**config.mk**
```make
export PLATFORM = asap7
export DESIGN_NAME = dcache_snoop
export DESIGN_NICKNAME = d
export VERILOG_FILES = /design/src/rtl/dcache_snoop.sv
export SDC_FILE = /design/constraint.sdc
export NUM_CORES = 1
export LEC_CHECK = 0
export BUFFER_PORTS_ARGS = -buffer_cell BUFx4_ASAP7_75t_R
export CAP_MARGIN = 5
export CORE_AREA = 1 1 17.1 17.3
export CORNER = BC
export CTS_CLUSTER_SIZE = 20
export DETAILED_ROUTE_END_ITERATION = 16
export DIE_AREA = 0 0 18.1 18.3
export GPL_TIMING_DRIVEN = 0
export PLACE_DENSITY_LB_ADDON = 0.25
export SETUP_SLACK_MARGIN = 30.0
export SLEW_MARGIN = 20
export SYNTH_ARGS = -nofsm -noshare
export SYNTH_HDL_FRONTEND = slang
export SYNTH_SLANG_ARGS = --single-unit
export TNS_END_PERCENT = 10
```
**constraint.sdc**
```tcl
# times in ps, capacitances in fF
create_clock -name CLK -period 490 [get_ports CLK]
set_input_delay 49 -clock CLK [delete_from_list [all_inputs] [get_ports CLK]]
set_output_delay 49 -clock CLK [all_outputs]
set_load 2 [all_outputs]
```
**src/rtl/dcache_snoop.sv**
```systemverilog
// Snoop responder for one core's 2-way L1 dcache: looks up a snooped block,
// supplies dirty data one word per handshake, then downgrades/invalidates it.
module dcache_snoop #(
  parameter int NSETS = 8
) (
  input  logic                       CLK,
  input  logic                       nRST,
  input  logic                       ccwait,
  input  logic                       ccinv,
  input  logic [31:0]                ccsnoopaddr,
  input  logic                       dwait,
  input  logic                       cache_idle,
  input  logic [1:0]                 fr_valid,
  input  logic [1:0]                 fr_dirty,
  input  logic [51:0]                fr_tag,
  input  logic [127:0]               fr_data,
  input  logic                       link_valid,
  input  logic [31:0]                link_addr,
  output logic [$clog2(NSETS)-1:0]   fr_idx,
  output logic                       upd_en,
  output logic                       upd_way,
  output logic                       upd_valid,
  output logic                       upd_dirty,
  output logic                       ccwrite,
  output logic [31:0]                dstore,
  output logic                       snoop_busy,
  output logic                       link_clear
);

  localparam int IDXW = $clog2(NSETS);
  localparam int TAGW = 29 - IDXW;

  typedef enum logic [2:0] {IDLE, LOOKUP, XFER0, XFER1, UPDATE} state_t;

  state_t      state_r, state_s;
  logic [31:3] saddr_r;
  logic        sinv_r;
  logic        hway_r;
  logic [31:0] w0_r, w1_r;

  logic        hit0_s, hit1_s, hit_s, hway_s, hdirty_s;
  logic [31:0] hw0_s, hw1_s;
  logic        capture_s;
  logic        unused_s;

  // Byte offset bits never matter: blocks are two aligned words.
  assign unused_s  = ^{ccsnoopaddr[2:0], link_addr[2:0]};
  assign capture_s = (state_r == IDLE) && ccwait && cache_idle;

  // Tag compare on the frame read port; way0 takes priority on a double hit.
  always_comb begin
    hit0_s   = fr_valid[0] && (fr_tag[TAGW-1:0] == saddr_r[31:3+IDXW]);
    hit1_s   = fr_valid[1] && (fr_tag[2*TAGW-1:TAGW] == saddr_r[31:3+IDXW]);
    hit_s    = hit0_s || hit1_s;
    hway_s   = !hit0_s;
    hdirty_s = hit0_s ? fr_dirty[0] : fr_dirty[1];
    hw0_s    = hit0_s ? fr_data[31:0]  : fr_data[95:64];
    hw1_s    = hit0_s ? fr_data[63:32] : fr_data[127:96];
  end

  // Next-state logic; a dropped ccwait aborts any in-flight snoop.
  always_comb begin
    state_s = state_r;
    case (state_r)
      IDLE: begin
        if (capture_s) state_s = LOOKUP;
        else           state_s = IDLE;
      end
      LOOKUP: begin
        if (!ccwait || !hit_s) state_s = IDLE;
        else if (hdirty_s)     state_s = XFER0;
        else                   state_s = UPDATE;
      end
      XFER0: begin
        if (!ccwait)     state_s = IDLE;
        else if (!dwait) state_s = XFER1;
        else             state_s = XFER0;
      end
      XFER1: begin
        if (!ccwait)     state_s = IDLE;
        else if (!dwait) state_s = UPDATE;
        else             state_s = XFER1;
      end
      UPDATE:  state_s = IDLE;
      default: state_s = IDLE;
    endcase
  end

  // State register plus snoop request and hit-data latches.
  always_ff @(posedge CLK or negedge nRST) begin
    if (!nRST) begin
      state_r <= IDLE;
      saddr_r <= 29'd0;
      sinv_r  <= 1'b0;
      hway_r  <= 1'b0;
      w0_r    <= 32'd0;
      w1_r    <= 32'd0;
    end else begin
      state_r <= state_s;
      if (capture_s) begin
        saddr_r <= ccsnoopaddr[31:3];
        sinv_r  <= ccinv;
      end
      if (state_r == LOOKUP) begin
        hway_r <= hway_s;
        w0_r   <= hw0_s;
        w1_r   <= hw1_s;
      end
    end
  end

  // Output decode from the registered state and latches.
  always_comb begin
    fr_idx     = saddr_r[3 +: IDXW];
    upd_en     = 1'b0;
    upd_way    = 1'b0;
    upd_valid  = 1'b0;
    upd_dirty  = 1'b0;
    ccwrite    = 1'b0;
    dstore     = 32'd0;
    link_clear = 1'b0;
    snoop_busy = (state_r != IDLE) || ccwait;
    case (state_r)
      XFER0: begin
        ccwrite = 1'b1;
        dstore  = w0_r;
      end
      XFER1: begin
        ccwrite = 1'b1;
        dstore  = w1_r;
      end
      UPDATE: begin
        upd_en     = 1'b1;
        upd_way    = hway_r;
        upd_valid  = !sinv_r;
        link_clear = sinv_r && link_valid && (link_addr[31:3] == saddr_r);
      end
      default: begin
        ccwrite = 1'b0;
      end
    endcase
  end

endmodule

```
==> key figures, run 1 <==
Floorplan
  • Initial Util: 0.370
  • Core ar.: 260 um2
  • Die Y: 18.3 um
  • Die ar.: 331 um2
  • Die X-Extent: 18.1 um
  • # rows: 60
  • I/O Pins: 297

Placed design
  • DP HPWL: 2480 um
  • Port Buf Inserts: 289
  • Placed Instance Area: 133 um2
  • Routability Congestion: 0.563

Clock network
  • CTS Sinks: 98
  • CTS buffer count: 9
  • Max clock buf depth: 2
  • H-tree levels: 3
  • CTS tree: built
  • Clk pin slew, worst setup/hold paths: 24 ps
  • Clock Latency Late Sink: 51 ps
  • Clk root buf: BUFx4

Worst hold path
  • Hold depth: 2
  • HP Start: ccsnoopaddr[16]
  • WHS Endpoint: saddr_r[16]
  • Worst hold path type: in2reg

Detailed routing
  • DR iter-0 viols: 204
  • ANT nets after route: 0
  • Vias per cell: 7.02
  • Via count: 8691
  • WL per Instance: 2.48 um
  • Residual DRC count: 0
  • WL final: 3070 um
  • Drt pass-1 iters: 4

Setup path
  • Crit. End Element: output port
  • FF-to-FF Start: saddr_r[31]
  • Reg2reg end: w0_r[6]
  • CP Data Arrival Time: 266 ps
  • Crit-path cells: INVx1 > OR3x1 > OR4x1 > OR4x1 > OR4x1 > NOR2x1 > BUFx4
  • Crit-path leading delay family: simple AND/OR/NAND/NOR gates
  • Crit. path cell count: 7
  • CP Launch Type: flip-flop
  • Maximum fanout along the worst path: 5
  • Most Frequent Cell on Critical Path: OR4x1
  • Critical path type: reg2out
  • CP max stage cell: DFFASRHQNx1
  • Worst EP required: 441 ps
  • CP bufs+invs: 2
  • R2R setup slack: 222 ps
  • R2R depth: 8
  • Worst path max stage delay: 53 ps

Synthesis
  • FFs w/ async S/R, synth: 1.00
  • Top-count cell post-synth: OR3x1
  • #FFs+latches synth: 98
  • Post-synthesis instance total: 711
  • Top post-synthesis cells by count: OR3x1, DFFASRHQNx1, OA211x2, INVx1, BUFx2
  • Post-synth top area share: 0.386
  • Post-synth top area cell: DFFASRHQNx1
  • Synthesized area per cell: 0.135 um2
  • Top_reg_cell synth: DFFASRHQNx1
  • Sequential area share after synthesis: 0.386
  • Top cells by area, synth: DFFASRHQNx1, OR3x1, OA211x2
  • Warnings from Yosys: 1
  • Unique masters post-synth: 37
  • Synthesized area: 96.2 um2

STA
  • Period utilization: 0.643
  • Hold Vio Cnt, Final: 0
  • Slew headroom: 0.785
  • Fmax: 3.17 GHz
  • Max Slew Vio Count: 0
  • Clock Skews: 4.46 ps
  • TNS Setup: 0 ps
  • WHS: 12.9 ps
  • Final Critical Period: 315 ps
  • Unrepaired setup endpoints after global routing: no
  • Slew @ Worst Pin: 68.7 ps
  • Final setup fails: 0

Layout
  • Final net count: 1368
  • P&R area growth vs syn: 41.7%
  • Number of diodes: 0
  • Final Instance Area: 136 um2
  • Share of cells above drive strength 1: 0.468

Power
  • Switching part of the total power: 0.332
  • Static Leak: 79.9 nW
  • Internal power: 0.000565 W
  • Max VDD drop: 0.00209 V
  • Reg power frac: 0.417
  • Clk pwr share: 0.206
  • Switching pwr: 0.000281 W
  • Combinational power share: 0.376
  • Pwr dens: 6200 mW/mm2

GRT
  • Pin count of the biggest net entering global routing: 99
  • GR Overflow Total: 0
  • GRT Total Usage: 0.110
  • Number of global-route vias before repair: 8274
  • First-pass GRT wire length: 4530 um

Run status
  • Status: completed

Run
  • # Max-Cap Violations: 0
-- metrics by stage --
stage / worst slack (ps) / instances / total power [W] / utilization
floorplan: 251 / 808 / 0.000563 / -
global placement: 229 / 1217 / 0.000674 / 0.514
detailed placement: 228 / 1217 / 0.000676 / 0.514
CTS: 173 / 1233 / 0.000845 / 0.521
global route: 162 / 1238 / 0.000871 / 0.525
finish: 175 / 1238 / 0.000845 / 0.525
-- cell usage in the layout (no fill, tap or decap), types with 4 or more instances in the layout --
cell type,Yosys,layout
BUFx4,0,298
OR3x1,131,131
DFFASRHQNx1,98,98
TIEHIx1,1,98
OA211x2,96,96
INVx1,80,80
BUFx2,50,54
NOR2x1,44,44
AO21x1,40,40
NAND2x1,39,39
XNOR2x2,16,16
XOR2x2,15,15
OAI22x1,14,14
OR4x1,14,14
AO221x1,8,8
BUFx4f,7,7
OA21x2,6,6
AND4x1,5,5
AO22x1,5,5
BUFx12f,5,5
AND2x2,4,4
BUFx6f,4,4
XOR2x1,4,4
OR5x1,4,4
-- state kept, by name, indices dropped and copies added, names as in the netlist --
| name | count |
|---|---|
| sinv_r | 1 |
| saddr_r | 29 |
| w0_r | 32 |
| state_r | 3 |
| w1_r | 32 |
| hway_r | 1 |
-- routing by layer --
layer	wire length, um	vias up	track usage	share of wire
M7	0	-	0	0
M6	0	0	0	0
M5	171	0	0.0390	0.056
M4	482	148	0.0633	0.16
M3	1380	752	0.205	0.45
M2	1030	4592	0.237	0.34
M1	-	3199	-	-
-- power groups by stage --
stage,sequential [W],clock [W],combinational (W)
2_1_floorplan,0.000355,0,0.000208
3_3_place_gp,0.000361,0,0.000313
3_5_place_dp,0.000362,0,0.000314
4_1_cts,0.000354,0.000176,0.000315
5_1_grt,0.000356,0.000185,0.000331
6_report,0.000353,0.000174,0.000318
-- repair_timing --
action / 4_1_cts / 5_1_grt
setup buffers: 0 / 0
resized for setup: 0 / 0
hold endpoints to repair: 0 / 4
hold buffers: 0 / 3
-- worst max-delay path by stage --
| stage | start | to | slack (ps) |
|---|---|---|---|
| 3_5_place_dp | fr_tag[25] | w0_r[2] | 228 |
| 6_report | state_r[0] | link_clear | 175 |
| 4_1_cts | state_r[0] | link_clear | 173 |
| 3_3_place_gp | fr_tag[25] | w0_r[3] | 229 |
| 5_1_grt | state_r[0] | link_clear | 162 |
| 2_1_floorplan | saddr_r[31] | w0_r[16] | 251 |
-- logic make-up (layout without fill, tap and decap cells) --
logic type | after synthesis | after routing | synth area share
flops | 98 | 98 | 0.386
compound gates | 177 | 177 | 0.211
simple gates | 250 | 250 | 0.238
xor+xnor | 35 | 35 | 0.0589
buf+inv | 149 | 459 | 0.105
other cells | 2 | 99 | 0.000909
-- cell type report --
cell class | count | area, um2
Fill cell | 1483 | 124
Multi-Input combinational cell | 462 | 48.9
Inverter | 80 | 3.50
Buffer | 69 | 6.62
Clock buffer | 10 | 0.991
Timing Repair Buffer | 294 | 30.4
Clock inverter | 6 | 0.991
Tie cell | 99 | 4.33
Sequential cell | 98 | 37.1
Tap cell | 120 | 3.50
Power figures use the tool's default switching activity.
==> run 2: changes to the inputs <==
==> constraint.sdc (replaced) <==
# times in ps, capacitances in fF
create_clock -name CLK -period 290 [get_ports CLK]
set_input_delay 29 -clock CLK [delete_from_list [all_inputs] [get_ports CLK]]
set_output_delay 29 -clock CLK [all_outputs]
set_load 2 [all_outputs]
==> run 2 against run 1 <==
Effect of this change: wire length rose by 1.2%; final area up 2.8%; sequential power grew 68%; cell count increased by 3.2%; setup slack got worse by 160 ps; sequential share of layout area down 0.73 points; global-route usage is 0.12 points higher; non-clock buffer count rose by 40.
==> key figures, run 2 (synthesis gave the netlist of run 1 again) <==
Layout
  • P&R area growth vs syn: 45.6% (was 41.7%)
  • Final Instance Area: 140 um2 (was 136 um2)
  • Final net count: 1408 (was 1368)
  • Most frequent cells in the layout: BUFx4, OR3x1, DFFASRHQNx1, TIEHIx1, OA211x2 (unchanged)
  • Post-Route Utilization: 0.539 (was 0.525)
  • Biggest regs: w0_r x32, w1_r x32, saddr_r x29 (unchanged)
  • Share of cells above drive strength 1: 0.488 (was 0.468)
  • Number of diodes: 0 (unchanged)
  • Commonest non-fill, non-tap cell in the layout: BUFx4 (unchanged)
  • Fill cells: 1501 (was 1483)

Power
  • Combinational power share: 0.387 (was 0.376)
  • Max VDD drop: 0.00355 V (was 0.00209 V)
  • Switching part of the total power: 0.331 (was 0.332)
  • Reg power frac: 0.410 (was 0.417)
  • Clk pwr share: 0.203 (was 0.206)
  • Static Leak: 83.5 nW (was 79.9 nW)
  • Switching pwr: 0.000480 W (was 0.000281 W)
  • Internal power: 0.000969 W (was 0.000565 W)
  • Pwr dens: 10300 mW/mm2 (was 6200 mW/mm2)

Detailed routing
  • Drt pass-1 iters: 4 (unchanged)
  • WL final: 3100 um (was 3070 um)
  • WL per Instance: 2.43 um (was 2.48 um)
  • Vias per cell: 6.94 (was 7.02)
  • Via count: 8866 (was 8691)
  • Residual DRC count: 0 (unchanged)
  • DR iter-0 viols: 197 (was 204)
  • ANT nets after route: 0 (unchanged)

STA
  • TNS Setup: 0 ps (unchanged)
  • Max Slew Vio Count: 0 (unchanged)
  • Slew @ Worst Pin: 77.6 ps (was 68.7 ps)
  • Clock Skews: 4.47 ps (was 4.46 ps)
  • Slew headroom: 0.757 (was 0.785)
  • Period utilization: 0.962
  • Final Critical Period: 279 ps
  • Fmax: 3.58 GHz
  • Unrepaired setup endpoints after global routing: yes (was no)
  • Final setup fails: 0 (unchanged)
  • Hold Vio Cnt, Final: 0 (unchanged)
  • WHS: 2.88 ps (was 12.9 ps)

Clock network
  • CTS Sinks: 98 (unchanged)
  • Clock Latency Late Sink: 51 ps (about the same)
  • H-tree levels: 3 (unchanged)
  • CTS tree: built (unchanged)
  • Max clock buf depth: 2 (unchanged)
  • Clk pin slew, worst setup/hold paths: 24 ps (about the same)
  • Clk root buf: BUFx4 (unchanged)
  • CTS buffer count: 9 (unchanged)

Setup path
  • Crit-path cells: BUFx4f > XNOR2x2 > OR4x1 > OR4x1 > OR4x1 > NOR2x1 > BUFx4f (was INVx1 > OR3x1 > OR4x1 > OR4x1 > OR4x1 > NOR2x1 > BUFx4)
  • CP bufs+invs: 2 (unchanged)
  • R2R depth: 8 (unchanged)
  • FF-to-FF Start: saddr_r[30] (was saddr_r[31])
  • CP max stage cell: DFFASRHQNx1 (unchanged)
  • Crit-path leading delay family: simple AND/OR/NAND/NOR gates (unchanged)
  • Critical path type: reg2out (unchanged)
  • Worst EP required: 261 ps (was 441 ps)
  • Crit. Startpoint: saddr_r[13] (was state_r[0])
  • CP Data Arrival Time: 250 ps (was 266 ps)
  • CP Launch Type: flip-flop (unchanged)
  • Worst path max stage delay: 44 ps (was 53 ps)
  • Crit. path cell count: 7 (unchanged)
  • Crit. End Element: output port (unchanged)
  • Maximum fanout along the worst path: 5 (unchanged)
  • Reg2reg end: w0_r[5] (was w0_r[6])
  • Setup crit end: link_clear (unchanged)
  • R2R setup slack: 30 ps (was 222 ps)
  • Most Frequent Cell on Critical Path: OR4x1 (unchanged)

Floorplan
  • Initial Util: 0.370 (unchanged)
  • Die Y: 18.3 um (unchanged)
  • Die X-Extent: 18.1 um (unchanged)
  • # rows: 60 (unchanged)
  • Core ar.: 260 um2 (unchanged)
  • Die ar.: 331 um2 (unchanged)
  • I/O Pins: 297 (unchanged)

Run status
  • Status: completed (unchanged)

Placed design
  • Routability Congestion: 0.563 (unchanged)
  • Placed Instance Area: 133 um2 (unchanged)
  • Port Buf Inserts: 289 (unchanged)
  • DP HPWL: 2480 um (unchanged)

GRT
  • GR Overflow Total: 0 (unchanged)
  • GRT Total Usage: 0.111 (was 0.110)
  • Pin count of the biggest net entering global routing: 99 (unchanged)
  • First-pass GRT wire length: 4590 um (was 4530 um)
  • Number of global-route vias before repair: 8474 (was 8274)

Run
  • # Max-Cap Violations: 0 (unchanged)

Worst hold path
  • HP Start: ccwait (was ccsnoopaddr[16])
  • Worst hold path type: in2reg (unchanged)
  • Hold depth: 3 (was 2)
## run 2: cell types whose count changed in the layout (fill, tap and decap cells not counted), moves of 2 or more
cell and change:
BUFx2 +26, BUFx3 +13, BUFx12f +4, BUFx4f -2
## run 2: metrics by stage
step,setup WS (ps),instances,total power [W]
floorplan,51.3,808,0.000951
detailed placement,29.2,1217,0.00114
global route,2.16,1278,0.00149
global placement,30.0,1217,0.00114
finish,11.0,1278,0.00145
CTS,7.72,1272,0.00145
## run 2: worst min path at each step
stage,end,slack [ps]
4_1_cts,state_r[2],0.1
3_5_place_dp,saddr_r[30],50
5_1_grt,state_r[2],0.4
2_1_floorplan,hway_r,12
3_3_place_gp,saddr_r[5],49
6_report,state_r[2],3
## run 2: layer usage
layer	up-vias	track usage	wire, um	share of wire
M4	149	0.0585	460	0.15
M1	3276	-	-	-
M6	0	0	0	0
M2	4734	0.241	1050	0.34
M3	707	0.211	1420	0.46
M5	0	0.0395	172	0.055
M7	-	0	0	0
## run 2: power by group through the flow
stage	logic [W]	clock network, W	registers, W
after CTS	0.000553	0.000298	0.000596
after global routing	0.000582	0.000311	0.000599
after floorplan	0.000351	0	0.000600
final	0.000561	0.000295	0.000594
after detailed placement	0.000530	0	0.000611
after global placement	0.000528	0	0.000610
## run 2: area by class of cell
| class | instances | area, um2 | share of cell area |
|---|---|---|---|
| sequential | 98 | 37.1 | 0.265 |
| multi-input combinational | 462 | 48.9 | 0.349 |
| clock inverter | 6 | 0.991 | 0.00708 |
| buffer | 69 | 7.29 | 0.0520 |
| tie | 99 | 4.33 | 0.0309 |
| clock buffer | 10 | 0.991 | 0.00708 |
| tap | 120 | 3.50 | 0.0250 |
| timing repair buffer | 334 | 33.4 | 0.239 |
| inverter | 80 | 3.51 | 0.0251 |
## run 2: worst reg2reg max path, stage by stage, from the launching register on
cell and delay, ps:
DFFASRHQNx1 62, XOR2x2 35, AND4x1 21, AND5x2 35
NAND3x2 14, BUFx12f 21, BUFx12f 17, OR3x1 25
OA211x2 26
## run 2: timing repair
| item | 4_1_cts | 5_1_grt |
|---|---|---|
| endpoints found under the setup margin | 48 | 55 |
| setup buffers | 9 | 1 |
| pin swaps | 2 | 75 |
| hold endpoints to repair | 30 | 24 |
| hold buffers | 30 | 3 |
| gates resized for setup | 4 | 12 |
